`src/rtl/star_extent_finder.sv`:
```
// Star extent finder: probes a pixel memory outward from a seed to find the
// horizontal and vertical extent of a lit blob and its centre.
module star_extent_finder #(
    parameter int X_W       = 8,
    parameter int Y_W       = 8,
    parameter int IMG_W     = 160,
    parameter int IMG_H     = 120,
    parameter int COL_W     = 3,
    parameter int THRESHOLD = 0,
    parameter int ADDR_W    = 15
) (
    input  logic              clk,
    input  logic              reset,
    input  logic              start,
    input  logic [X_W-1:0]    seed_x,
    input  logic [Y_W-1:0]    seed_y,
    output logic              rd_en,
    output logic [ADDR_W-1:0] rd_addr,
    input  logic [COL_W-1:0]  rd_data,
    output logic              busy,
    output logic              done,
    output logic              valid,
    output logic [X_W-1:0]    left,
    output logic [X_W-1:0]    right,
    output logic [Y_W-1:0]    top,
    output logic [Y_W-1:0]    bottom,
    output logic [X_W-1:0]    mid_x,
    output logic [Y_W-1:0]    mid_y
);

    localparam logic [2:0] IDLE  = 3'd0;
    localparam logic [2:0] SEED  = 3'd1;
    localparam logic [2:0] RIGHT = 3'd2;
    localparam logic [2:0] LEFT  = 3'd3;
    localparam logic [2:0] DOWN  = 3'd4;
    localparam logic [2:0] UP    = 3'd5;
    localparam logic [2:0] DONE  = 3'd6;

    localparam logic [X_W-1:0]    X_MAX = X_W'(IMG_W - 1);
    localparam logic [Y_W-1:0]    Y_MAX = Y_W'(IMG_H - 1);
    localparam logic [ADDR_W-1:0] ROW   = ADDR_W'(IMG_W);
    localparam logic [COL_W-1:0]  TH    = COL_W'(THRESHOLD);

    logic [2:0]     state, state_n;
    logic           check, check_n;
    logic [X_W-1:0] sx, sx_n, px, px_n;
    logic [Y_W-1:0] sy, sy_n, py, py_n;
    logic [X_W-1:0] left_n, right_n, mid_x_n;
    logic [Y_W-1:0] top_n, bottom_n, mid_y_n;
    logic           valid_n;
    logic           adv;
    logic [2:0]     from;
    logic [X_W:0]   mx_sum;
    logic [Y_W:0]   my_sum;
    logic           lit;

    assign lit     = rd_data > TH;
    assign rd_en   = (state >= SEED) && (state <= UP) && !check;
    assign busy    = (state != IDLE) && (state != DONE);
    assign done    = (state == DONE);
    assign rd_addr = ADDR_W'(py) * ROW + ADDR_W'(px);

    always_comb begin
        state_n  = state;
        check_n  = check;
        sx_n     = sx;
        sy_n     = sy;
        px_n     = px;
        py_n     = py;
        left_n   = left;
        right_n  = right;
        top_n    = top;
        bottom_n = bottom;
        mid_x_n  = mid_x;
        mid_y_n  = mid_y;
        valid_n  = valid;
        adv      = 1'b0;
        from     = DONE;
        mx_sum   = '0;
        my_sum   = '0;
        case (state)
            IDLE: begin
                if (start) begin
                    sx_n     = seed_x;
                    sy_n     = seed_y;
                    px_n     = seed_x;
                    py_n     = seed_y;
                    left_n   = seed_x;
                    right_n  = seed_x;
                    mid_x_n  = seed_x;
                    top_n    = seed_y;
                    bottom_n = seed_y;
                    mid_y_n  = seed_y;
                    valid_n  = 1'b0;
                    check_n  = 1'b0;
                    state_n  = SEED;
                end
            end
            DONE: state_n = IDLE;
            default: begin
                if (!check) begin
                    check_n = 1'b1;
                end else begin
                    check_n = 1'b0;
                    case (state)
                        SEED: begin
                            if (lit) begin
                                valid_n = 1'b1;
                                adv     = 1'b1;
                                from    = RIGHT;
                            end else begin
                                state_n = DONE;
                            end
                        end
                        RIGHT: begin
                            if (lit) right_n = px;
                            if (lit && px < X_MAX) px_n = px + 1'b1;
                            else begin
                                adv  = 1'b1;
                                from = LEFT;
                            end
                        end
                        LEFT: begin
                            if (lit) left_n = px;
                            if (lit && px != '0) px_n = px - 1'b1;
                            else begin
                                adv  = 1'b1;
                                from = DOWN;
                            end
                        end
                        DOWN: begin
                            if (lit) bottom_n = py;
                            if (lit && py < Y_MAX) py_n = py + 1'b1;
                            else begin
                                adv  = 1'b1;
                                from = UP;
                            end
                        end
                        UP: begin
                            if (lit) top_n = py;
                            if (lit && py != '0) py_n = py - 1'b1;
                            else begin
                                adv  = 1'b1;
                                from = DONE;
                            end
                        end
                        default: ;
                    endcase
                end
            end
        endcase
        // Skip any direction already at the image edge so no cycle is lost.
        if (adv) begin
            mx_sum = {1'b0, left_n} + {1'b0, right_n};
            my_sum = {1'b0, top_n} + {1'b0, bottom_n};
            if (from <= RIGHT && sx < X_MAX) begin
                state_n = RIGHT;
                px_n    = sx + 1'b1;
                py_n    = sy;
            end else if (from <= LEFT && sx != '0) begin
                state_n = LEFT;
                px_n    = sx - 1'b1;
                py_n    = sy;
            end else begin
                mid_x_n = mx_sum[X_W:1];
                if (from <= DOWN && sy < Y_MAX) begin
                    state_n = DOWN;
                    px_n    = mid_x_n;
                    py_n    = sy + 1'b1;
                end else if (from <= UP && sy != '0) begin
                    state_n = UP;
                    px_n    = mid_x_n;
                    py_n    = sy - 1'b1;
                end else begin
                    state_n = DONE;
                    mid_y_n = my_sum[Y_W:1];
                end
            end
        end
    end

    always_ff @(posedge clk or posedge reset) begin
        if (reset) begin
            state  <= IDLE;
            check  <= 1'b0;
            sx     <= '0;
            sy     <= '0;
            px     <= '0;
            py     <= '0;
            left   <= '0;
            right  <= '0;
            top    <= '0;
            bottom <= '0;
            mid_x  <= '0;
            mid_y  <= '0;
            valid  <= 1'b0;
        end else begin
            state  <= state_n;
            check  <= check_n;
            sx     <= sx_n;
            sy     <= sy_n;
            px     <= px_n;
            py     <= py_n;
            left   <= left_n;
            right  <= right_n;
            top    <= top_n;
            bottom <= bottom_n;
            mid_x  <= mid_x_n;
            mid_y  <= mid_y_n;
            valid  <= valid_n;
        end
    end

endmodule

```
`config.mk`:
```
export PLATFORM = asap7
export DESIGN_NAME = star_extent_finder
export DESIGN_NICKNAME = d
export VERILOG_FILES = /design/src/rtl/star_extent_finder.sv
export SDC_FILE = /design/constraint.sdc
export NUM_CORES = 1
export LEC_CHECK = 0
export BUFFER_PORTS_ARGS = -buffer_cell BUFx3_ASAP7_75t_R
export CAP_MARGIN = 15
export CORE_UTILIZATION = 30
export CORNER = BC
export CTS_CLUSTER_SIZE = 10
export DETAILED_ROUTE_END_ITERATION = 8
export GPL_TIMING_DRIVEN = 0
export PLACE_DENSITY = 0.47
export SKIP_LAST_GASP = 1
export SLEW_MARGIN = 0
export SYNTH_ARGS = -nofsm -noshare
export SYNTH_HDL_FRONTEND = slang
export SYNTH_SLANG_ARGS = --single-unit
export TNS_END_PERCENT = 1
```
`constraint.sdc`:
```
# times in ps, capacitances in fF
create_clock -name clk -period 385 [get_ports clk]
set_input_delay 77 -clock clk [delete_from_list [all_inputs] [get_ports clk]]
set_output_delay 77 -clock clk [all_outputs]
set_load 1 [all_outputs]
```
# ---- Word-level counts from Yosys, hierarchy flattened
# Cells that the tools add are included.
# W data, S select, Z words.
dict set report totals {
  reg_bits 85
}
dict set report op_classes {
  n_eq_ne 10
  n_mux 86
  bitwise_logic 1
  n_mul 1
  n_addsub 11
  magnitude_cmp 11
  reduce_logical 28
}
# cell n
set ops {}
lappend ops {{$mux W8} 46}
lappend ops {{$pmux W8 S2} 8}
lappend ops {{$mux W3} 11}
lappend ops {{$add A8 B1 Y8 const B} 4}
lappend ops {{$reduce_bool A8 Y1} 4}
lappend ops {{$sub A8 B1 Y8 const B} 4}
lappend ops {{$add A8 B8 Y9} 2}
lappend ops {{$lt A8 B7 Y1 const B} 2}
lappend ops {{$lt A8 B8 Y1 const B} 2}
lappend ops {{$add A15 B8 Y15} 1}
lappend ops {{$mux W1} 12}
lappend ops {{$pmux W3 S4} 1}
lappend ops {{$logic_and A1 B1 Y1} 11}
lappend ops {{$mul A8 B3 Y10 const B} 1}
lappend ops {{$eq A3 B3 Y1 const B} 3}
lappend ops {{$le A3 B3 Y1 const B} 3}
lappend ops {{$mux W2} 4}
lappend ops {{$reduce_bool A4 Y1} 2}
lappend ops {{$eq A3 B2 Y1 const B} 2}
lappend ops {{$le A3 B2 Y1 const B} 2}
lappend ops {{$ne A3 B3 Y1 const B} 2}
lappend ops {{$pmux W3 S2} 1}
lappend ops {{$reduce_bool A2 Y1} 3}
lappend ops {{$pmux W1 S5} 1}
lappend ops {{14 further kinds} 16}

# ---- Depth between registers and ports, before layout
# Gate-level depths: netlist of the first run.
dict set report logic_depth {
  depth_word 13
  ltp_mapped 15
}

# ---- Worst setup path before layout of the first run
# OpenSTA, ideal clock, no wires.
dict set report synth_timing {
  path_kind {reg2out}
  from {register py[1]}
  to {output rd_addr[14]}
  path_slack_ps -41.3
  t_required_ps 308.0
  arrival_ps 349.3
  path_stages_with_launch 13
  n_path_buf 1
  path_cell_list {DFFASRHQNx1 BUFx2 XNOR2x2 OR3x1 FAx1 FAx1 FAx1 INVx1 FAx1 AND3x1 MAJx2 AO32x1 AO21x1}
}
dict set report synth_between {
  elab_chain_len 2
}
# item line
set synth_rtl {}
lappend synth_rtl {{start: declaration} 47} ;# logic [Y_W-1:0] sy, sy_n, py, py_n;
lappend synth_rtl {{start signal: assignment} 203} ;# py <= py_n;
lappend synth_rtl {{$mul A8 B3 Y10} 61} ;# assign rd_addr = ADDR_W'(py) * ROW + ADDR_W'(px);
lappend synth_rtl {{$add A15 B8 Y15} 61}
lappend synth_rtl {{end: declaration} 18} ;# output logic [ADDR_W-1:0] rd_addr,
# Every way passes these cells.

# ---- Worst setup path in the final report of the first run
dict set report layout_timing {
  from {register py[3]}
  to {output rd_addr[14]}
}
# Same word-level chain as after synthesis.

==> flow_metrics.py, run 1 <==
metrics = {
    "worst_setup_path": {
        "end_kind": "primary output",
        "critPathSlowestCell": "DFFASRHQNx1",
        "worstPathCellList": "BUFx3 -> XNOR2x2 -> OR3x1 -> FAx1 -> FAx1 -> FAx1 -> INVx1 -> FAx1 -> AND3x2 -> MAJx2 -> AO32x1 -> AO21x1 -> BUFx3",
        "critPathLaunchType": "flop",
        "crit_top_cell": "FAx1",
        "critPathMaxStageDelay_ps": 48,
        "critPathMaxFanout": 10,
        "cp.arrival_ps": 398,
        "worstSetupPathType": "reg2out",
        "required_ps": 308,
    },
    "floorplan": {
        "die_h_um": 21.0,
        "initial_core_util": 0.302,
        "die_width_um": 21.0,
        "core_area_um2": 358,
        "row_count": 70,
        "dieArea_um2": 441,
        "io_pins": 89,
    },
    "yosys": {
        "synth_flop_cell": "DFFASRHQNx1",
        "yosysSeqAreaShare": 0.298,
        "netlist_area_um2": 108,
        "synth_area_leaders": "DFFASRHQNx1, OA21x2, XNOR2x2",
        "synth_seq_cells": 85,
        "syn_area_per_cell_um2": 0.128,
        "yosysWarnings": 1,
        "synth_cell_types": 50,
        "synth_largest_area_cell": "DFFASRHQNx1",
        "synth_top_area_frac": 0.298,
        "netlist_instances": 848,
        "async_reset_ff_frac": 1.00,
    },
    "finish": {
        "final_cell_mix": "INVx1, BUFx3, DFFASRHQNx1, TIEHIx1, OA21x2",
        "final_common_cell": "INVx1",
        "post-route-util": 0.354,
        "final_cell_area_um2": 127,
        "syn_to_final_growth_pct": 17.3,
        "antenna_cells": 0,
        "nNetsFinal": 1070,
        "drive_gt1_frac": 0.409,
    },
    "timing": {
        "worst_slew_margin_rel": 0.714,
        "fmax_mhz": 2110,
        "setup_ws_ps": -89.8,
        "rsz0062_at_grt": "yes",
        "hold_violations": 0,
        "worstMarginPinSlew_ps": 91.5,
        "fin_crit_ps": 475,
        "slew_violations": 0,
        "period_share": 1.23,
        "fin_skew_ps": 4.16,
        "setup_viol": 6,
    },
    "run_status": {
        "failed_checks": "setup timing",
        "outcome": "finished, violations left",
    },
    "cts": {
        "cts_tree": "built",
        "clock_path_buffers": 2,
        "clock_sinks": 85,
        "cts.clk_slew.worst_paths_ps": 23,
        "numCtsBuffers": 9,
        "htreeDepth": 3,
        "clk_latency_ps": 51,
        "hold_buffers": 0,
        "cts_root_buffer": "BUFx4",
    },
    "place": {
        "port_buffers": 88,
        "gp_congestion": 0.568,
        "dp_hpwl_um": 2550,
        "placed_area_um2": 124,
    },
    "detailed_routing": {
        "drt-total-wl_um": 3250,
        "drt_pass1_iterations": 4,
        "postRouteAntennaNets": 0,
        "vias_per_cell": 7.51,
        "detail_route.iter0.violations": 218,
        "wl_per_cell_um": 2.75,
        "vias": 8881,
        "drc": 0,
    },
    "grt": {
        "grt_max_degree": 40,
        "first_global_vias": 7829,
        "grt_use_total": 0.0884,
        "grt.overflow.total": 0,
        "grt_pass1_wl_um": 4720,
    },
    "run": {
        "timing.max_cap.violations": 0,
    },
    "min_path": {
        "hp-class": "in2async",
    },
    "pwr": {
        "p_per_area_mw_per_mm2": 33300,
        "vdd_drop_max_mv": 5.16,
        "p_leak_nw": 71.0,
    },
}
==> routing by layer <==
| metal | global-route usage | vias up | routed length, um |
|---|---|---|---|
| M1 | - | 3220 | - |
| M2 | 0.229 | 5161 | 1440 |
| M3 | 0.167 | 439 | 1510 |
| M4 | 0.0210 | 61 | 238 |
| M5 | 0.0154 | 0 | 58 |
| M6 | 0 | 0 | 0 |
| M7 | 0 | - | 0 |
==> where the power goes <==
part | total (mW) | switching [mW] | internal, mW
Combinational | 3.32 | 1.62 | 1.70
Clock | 0.231 | 0.136 | 0.0955
Sequential | 0.687 | 0.118 | 0.569
==> stage by stage <==
stage          setup TNS, ps  total power, mW  hold WS (ps)  instances  worst slack, ps
3_5_place_dp            -280             3.98          42.9       1162            -68.3
2_1_floorplan          -40.8             3.34          40.0        932            -31.6
4_1_cts                 -266             4.24          27.9       1182            -95.2
5_1_grt                 -333             4.40          26.4       1183             -106
6_report                -248             4.23          31.5       1183            -89.8
3_3_place_gp            -284             3.98          43.3       1160            -66.0
==> registers in the layout (all words and copies together) (netlist names) <==
register	flops
bottom	8
mid_x	8
px	8
sx	8
valid	1
py	8
right	8
mid_y	8
check	1
top	8
sy	8
left	8
state	3
==> Yosys cell counts (2+ instances only) <==
cell type    count
INVx1          120
DFFASRHQNx1     85
OA21x2          63
BUFx2           59
AO21x1          55
NAND2x1         53
XNOR2x2         40
OR3x1           37
AND2x2          31
AND3x1          29
OA222x2         25
OAI21x1         25
NOR2x1          24
OA211x2         20
OR2x2           18
AO32x1          17
AOI21x1         17
XOR2x2          13
AO221x1         12
MAJx2           11
AND4x1          10
FAx1            10
AND5x1           8
OR4x1            7
BUFx6f           6
INVx2            5
AO222x2          4
AOI211x1         4
BUFx3            4
OR5x1            4
AOI22x1          3
OAI22x1          3
AO211x2          2
AO22x1           2
AOI221x1         2
INVx4            2
NAND3x1          2
NOR3x1           2
OA22x2           2
XNOR2x1          2
==> path summary, 6_finish.rpt <==
check	start	end	slack, ps	cells past startpoint
worst max-delay path	py[3]	rd_addr[14]	-90	13
worst min-delay path	reset	top[6]	31	2
worst max register to register	state[1]	mid_y[5]	-24	13
worst min register to register	bottom[0]	bottom[0]	43	1
max in group asynchronous	reset	mid_x[2]	290	3
min in group clk	seed_x[3]	mid_x[3]	37	2
==> kinds of logic after synthesis <==
family / synth area share
fa+ha+maj: 0.0322
xor+xnor: 0.0818
other cells: 0.000404
flops: 0.298
simple gates: 0.198
buf+inv: 0.106
compound gates: 0.285
==> worst max-delay path, delay by kind of cell (launching register included) <==
family,cells,cell delay (ps)
AO/OA/AOI/OAI,2,38
XOR/XNOR,1,29
adder cells (fa/ha/maj),5,129
buffers and inverters,3,49
flip-flops,1,48
AND/OR/NAND/NOR,2,50
==> repair_timing <==
action,in CTS,in global routing
setup buffers,4,1
endpoints found under the hold margin,0,0
gates resized for setup,2,0
pin swaps,2,1
endpoints found under the setup margin,6,8
==> cell type report <==
type / count / area, um2
Buffer: 70 / 5.73
Multi-Input combinational cell: 564 / 64.6
Timing Repair Buffer: 95 / 8.78
Clock inverter: 5 / 0.700
Fill cell: 1928 / 231
Tap cell: 140 / 4.08
Clock buffer: 11 / 1.33
Tie cell: 85 / 3.72
Inverter: 128 / 5.80
Sequential cell: 85 / 32.2
(Power assumes the default switching activity.)
==> run 2, diff against run 1 <==
--- a/config.mk
+++ b/config.mk
@@ -5,14 +5,13 @@
 export SDC_FILE = /design/constraint.sdc
 export NUM_CORES = 1
 export LEC_CHECK = 0
-export BUFFER_PORTS_ARGS = -buffer_cell BUFx3_ASAP7_75t_R
 export CAP_MARGIN = 15
 export CORE_UTILIZATION = 30
 export CORNER = BC
 export CTS_CLUSTER_SIZE = 10
 export DETAILED_ROUTE_END_ITERATION = 8
-export GPL_TIMING_DRIVEN = 0
-export PLACE_DENSITY = 0.47
+export DONT_BUFFER_PORTS = 1
+export PLACE_DENSITY = 0.45
 export SKIP_LAST_GASP = 1
 export SLEW_MARGIN = 0
 export SYNTH_ARGS = -nofsm -noshare
==> flow_metrics.py, run 2 (synthesis gave the netlist of run 1 again) <==
metrics = {
    "finish": {
        "final_common_cell": "INVx1",
        "post-route-util": 0.327,
        "nNetsFinal": 958,
        "syn_to_final_growth_pct": 8.31,
        "antenna_cells": 0,
        "final_cell_area_um2": 117,
        "drive_gt1_frac": 0.338,
        "final_cell_mix": "INVx1, DFFASRHQNx1, TIEHIx1",
    },
    "worst_setup_path": {
        "required_ps": 308,
        "critPathLaunchType": "flop",
        "end_kind": "primary output",
        "worstSetupPathType": "reg2out",
        "cp.arrival_ps": 363,
        "critPathMaxFanout": 4,
    },
    "cts": {
        "postCtsSetupBuffers": 0,
        "clock_path_buffers": 2,
        "numCtsBuffers": 9,
        "cts_resized": 0,
        "clk_latency_ps": 52,
        "clock_sinks": 85,
        "htreeDepth": 3,
        "hold_buffers": 0,
        "cts.clk_slew.worst_paths_ps": 21,
        "cts_root_buffer": "BUFx4",
        "cts_tree": "built",
    },
    "place": {
        "dp_hpwl_um": 2450,
        "port_buffers": 0,
        "gp_congestion": 0.578,
        "placed_area_um2": 115,
    },
    "detailed_routing": {
        "vias_per_cell": 7.86,
        "detail_route.iter0.violations": 219,
        "postRouteAntennaNets": 0,
        "wl_per_cell_um": 2.90,
        "drc": 0,
        "drt_pass1_iterations": 4,
        "drt-total-wl_um": 3110,
        "vias": 8414,
    },
    "grt": {
        "busiest_layer": "M2",
        "grt_max_degree": 39,
        "grt.overflow.total": 0,
        "grt_use_total": 0.0854,
        "first_global_vias": 7334,
        "grt_pass1_wl_um": 4510,
        "grtUsagem3": 0.155,
        "m4_usage": 0.0302,
        "gr-usage-m2": 0.214,
    },
    "floorplan": {
        "io_pins": 89,
        "row_count": 70,
        "initial_core_util": 0.302,
        "die_width_um": 21.0,
        "dieArea_um2": 441,
        "die_h_um": 21.0,
        "core_area_um2": 358,
    },
    "timing": {
        "slew_violations": 0,
        "fin_crit_ps": 440,
        "period_share": 1.14,
        "rsz0062_at_grt": "yes",
        "hold_violations": 0,
        "fmax_mhz": 2280,
        "fin_skew_ps": 3.78,
        "setup_ws_ps": -54.5,
        "setup_viol": 4,
        "worst_slew_margin_rel": 0.662,
        "worstMarginPinSlew_ps": 108,
    },
    "run": {
        "timing.max_cap.violations": 0,
    },
    "run_status": {
        "outcome": "finished, violations left",
        "failed_checks": "setup timing",
    },
    "min_path": {
        "hp-class": "in2reg",
    },
}
==> run 2: cell count changes in the layout (fill, tap and decap cells not counted) <==
cell          before  now
BUFx12             1    0
BUFx16f            2    0
BUFx2             57    0
BUFx3             98   46
BUFx4f             1    0
BUFx8              1    3
CKINVDCx6p67       1    0
INVx3              3    2
INVx4              2    3
==> run 2: final cells by class <==
cell class | instances | area [um2]
Clock inverter | 4 | 0.365
Fill cell | 1792 | 241
Sequential cell | 85 | 32.2
Tie cell | 85 | 3.72
Inverter | 128 | 5.80
Tap cell | 140 | 4.08
Multi-Input combinational cell | 564 | 64.6
Clock buffer | 12 | 1.44
Timing Repair Buffer | 53 | 5.04
==> run 2: path summary, 6_finish.rpt <==
check                           from     endpoint  slack [ps]  cells past startpoint
max                            py[1]  rd_addr[14]         -55                     11
min                        seed_x[3]     mid_x[3]          24                      1
max reg2reg                 state[0]        px[6]          -8                     11
min reg2reg                bottom[0]    bottom[0]          43                      1
max in group asynchronous      reset        px[1]         281                      2
min in group asynchronous      reset     mid_y[5]          27                      1
==> run 2: metal layers <==
layer  up-vias  wire length (um)
M1        2998                 -
M2        4837              1320
M3         500              1400
M4          79               291
M5           0                95
M6           0                 0
M7           -                 0
==> run 2: critical path, stage by stage (launching register included) <==
cell	delay, ps
DFFASRHQNx1	47
XNOR2x2	30
OR3x1	26
FAx1	24
FAx1	23
FAx1	21
INVx1	14
FAx1	40
AND3x2	24
MAJx2	22
AO32x1	22
AO21x1	18
==> run 2: per-stage QoR <==
stage | hold WS (ps) | setup TNS [ps] | setup WS (ps) | cells
6_report | 23.6 | -99.8 | -54.5 | 1071
2_1_floorplan | 40.0 | -40.8 | -31.6 | 932
3_3_place_gp | 43.6 | 0 | 3.13 | 1055
3_5_place_dp | 43.3 | 0 | 1.10 | 1055
4_1_cts | 21.2 | -105 | -58.8 | 1071
5_1_grt | 18.8 | -168 | -70.4 | 1071
Power of run 2 is left out: the tool's default activity adds up to more than one toggle a clock period on the data nets, which glitch-free logic cannot reach.
==> run 3, diff against run 2 <==
--- a/config.mk
+++ b/config.mk
@@ -6,6 +6,7 @@
 export NUM_CORES = 1
 export LEC_CHECK = 0
 export CAP_MARGIN = 15
+export CORE_MARGIN = 1.5
 export CORE_UTILIZATION = 30
 export CORNER = BC
 export CTS_CLUSTER_SIZE = 10
==> flow_metrics.py, run 3 (synthesis gave the netlist of run 1 again) <==
metrics = {
    "finish": {
        "final_cell_mix": "INVx1, DFFASRHQNx1, TIEHIx1",
        "antenna_cells": 0,
        "final_cell_area_um2": 117,
        "syn_to_final_growth_pct": 7.97,
        "stdcell_count": 1070,
        "drive_gt1_frac": 0.339,
        "final_common_cell": "INVx1",
        "nNetsFinal": 960,
        "post-route-util": 0.331,
    },
    "timing": {
        "worstMarginPinSlew_ps": 184,
        "period_share": 1.13,
        "setup_viol": 3,
        "fin_skew_ps": 4.52,
        "rsz0062_at_grt": "yes",
        "fin_crit_ps": 435,
        "worst_slew_margin_rel": 0.425,
        "fmax_mhz": 2300,
        "setup_ws_ps": -50.1,
        "hold_violations": 0,
        "tns_ps": -79.6,
        "slew_violations": 0,
    },
    "place": {
        "gp_congestion": 0.558,
        "port_buffers": 0,
        "place_inst": 1055,
        "dp_hpwl_um": 2490,
        "placed_area_um2": 115,
    },
    "run_status": {
        "failed_checks": "setup timing",
        "outcome": "finished, violations left",
    },
    "cts": {
        "hold_buffers": 0,
        "postCtsSetupBuffers": 0,
        "numCtsBuffers": 9,
        "cts_root_buffer": "BUFx4",
        "cts.clk_slew.worst_paths_ps": 22,
        "clk_latency_ps": 51,
        "cts_tree": "built",
        "htreeDepth": 3,
        "clock_path_buffers": 2,
        "clock_sinks": 85,
    },
    "pwr": {
        "p_leak_nw": 64.2,
        "vdd_drop_max_mv": 5.22,
        "p_per_area_mw_per_mm2": 33500,
        "power.total_mw": 3.91,
    },
    "run": {
        "timing.max_cap.violations": 0,
    },
    "worst_setup_path": {
        "cp.arrival_ps": 358,
        "end_kind": "primary output",
        "worstSetupPathType": "reg2out",
        "required_ps": 308,
        "critPathMaxFanout": 4,
        "critPathLaunchType": "flop",
    },
    "floorplan": {
        "die_width_um": 22.0,
        "dieArea_um2": 484,
        "die_h_um": 22.0,
        "initial_core_util": 0.307,
        "row_count": 69,
        "core_area_um2": 353,
        "io_pins": 89,
    },
    "detailed_routing": {
        "drt-total-wl_um": 3150,
        "vias_per_cell": 7.97,
        "drt_pass1_iterations": 4,
        "wl_per_cell_um": 2.94,
        "postRouteAntennaNets": 0,
        "drc": 0,
        "detail_route.iter0.violations": 258,
        "vias": 8533,
    },
    "min_path": {
        "hp-class": "in2reg",
    },
    "grt": {
        "grt_pass1_wl_um": 4570,
        "grt.overflow.total": 0,
        "first_global_vias": 7273,
        "grt_use_total": 0.0770,
        "grt_max_degree": 41,
    },
}
==> run 3: metal layers <==
metal | track usage | wire (um) | share of wire
M2 | 0.199 | 1400 | 0.44
M3 | 0.139 | 1400 | 0.45
M4 | 0.0224 | 245 | 0.078
M5 | 0.0177 | 95 | 0.030
M6 | 0 | 4 | 0.0013
M7 | 0 | 0 | 0
==> run 3: area by class of cell <==
class | instances | area (um2)
fill | 1746 | 236
clock inverter | 3 | 0.262
inverter | 128 | 5.80
multi-input combinational | 564 | 64.6
sequential | 85 | 32.2
clock buffer | 12 | 1.24
tie | 85 | 3.72
tap | 138 | 4.02
timing repair buffer | 55 | 5.04
==> run 3: where the power goes <==
group / switching, mW / leakage (nW) / total (mW) / internal [mW]
logic: 1.50 / 53.3 / 2.98 / 1.47
registers: 0.165 / 9.80 / 0.735 / 0.569
clock network: 0.123 / 1.12 / 0.202 / 0.0791
==> run 3: worst max-delay path, cell delays in order (launching register included) <==
cell	delay, ps
DFFASRHQNx1	46
XNOR2x2	30
OR3x1	26
FAx1	25
FAx1	22
FAx1	21
INVx1	14
FAx1	41
AND3x2	24
MAJx2	22
AO32x1	22
AO21x1	17
==> run 3: through the flow <==
step | hold slack [ps] | setup slack [ps]
after CTS | 22.5 | -56.2
final | 25.2 | -50.1
after global routing | 20.5 | -68.7
after floorplan | 40.0 | -31.6
after global placement | 44.1 | 2.36
after detailed placement | 43.0 | 0.982
==> run 3: final timing paths <==
kind	from	to	slack (ps)	depth (start not counted)
setup / recovery	py[1]	rd_addr[14]	-50	11
hold reg to reg	bottom[0]	bottom[0]	43	1
max in group asynchronous	reset	sx[2]	287	2
setup reg to reg	state[1]	mid_y[5]	9	14
hold / removal	seed_x[3]	mid_x[3]	25	1
min in group asynchronous	reset	mid_y[3]	35	1
==> run 3: repair_timing <==
action / 4_1_cts / 5_1_grt
gates resized for setup: 0 / 0
setup endpoints to repair: 3 / 4
endpoints found under the hold margin: 0 / 0
cloned: 0 / 0
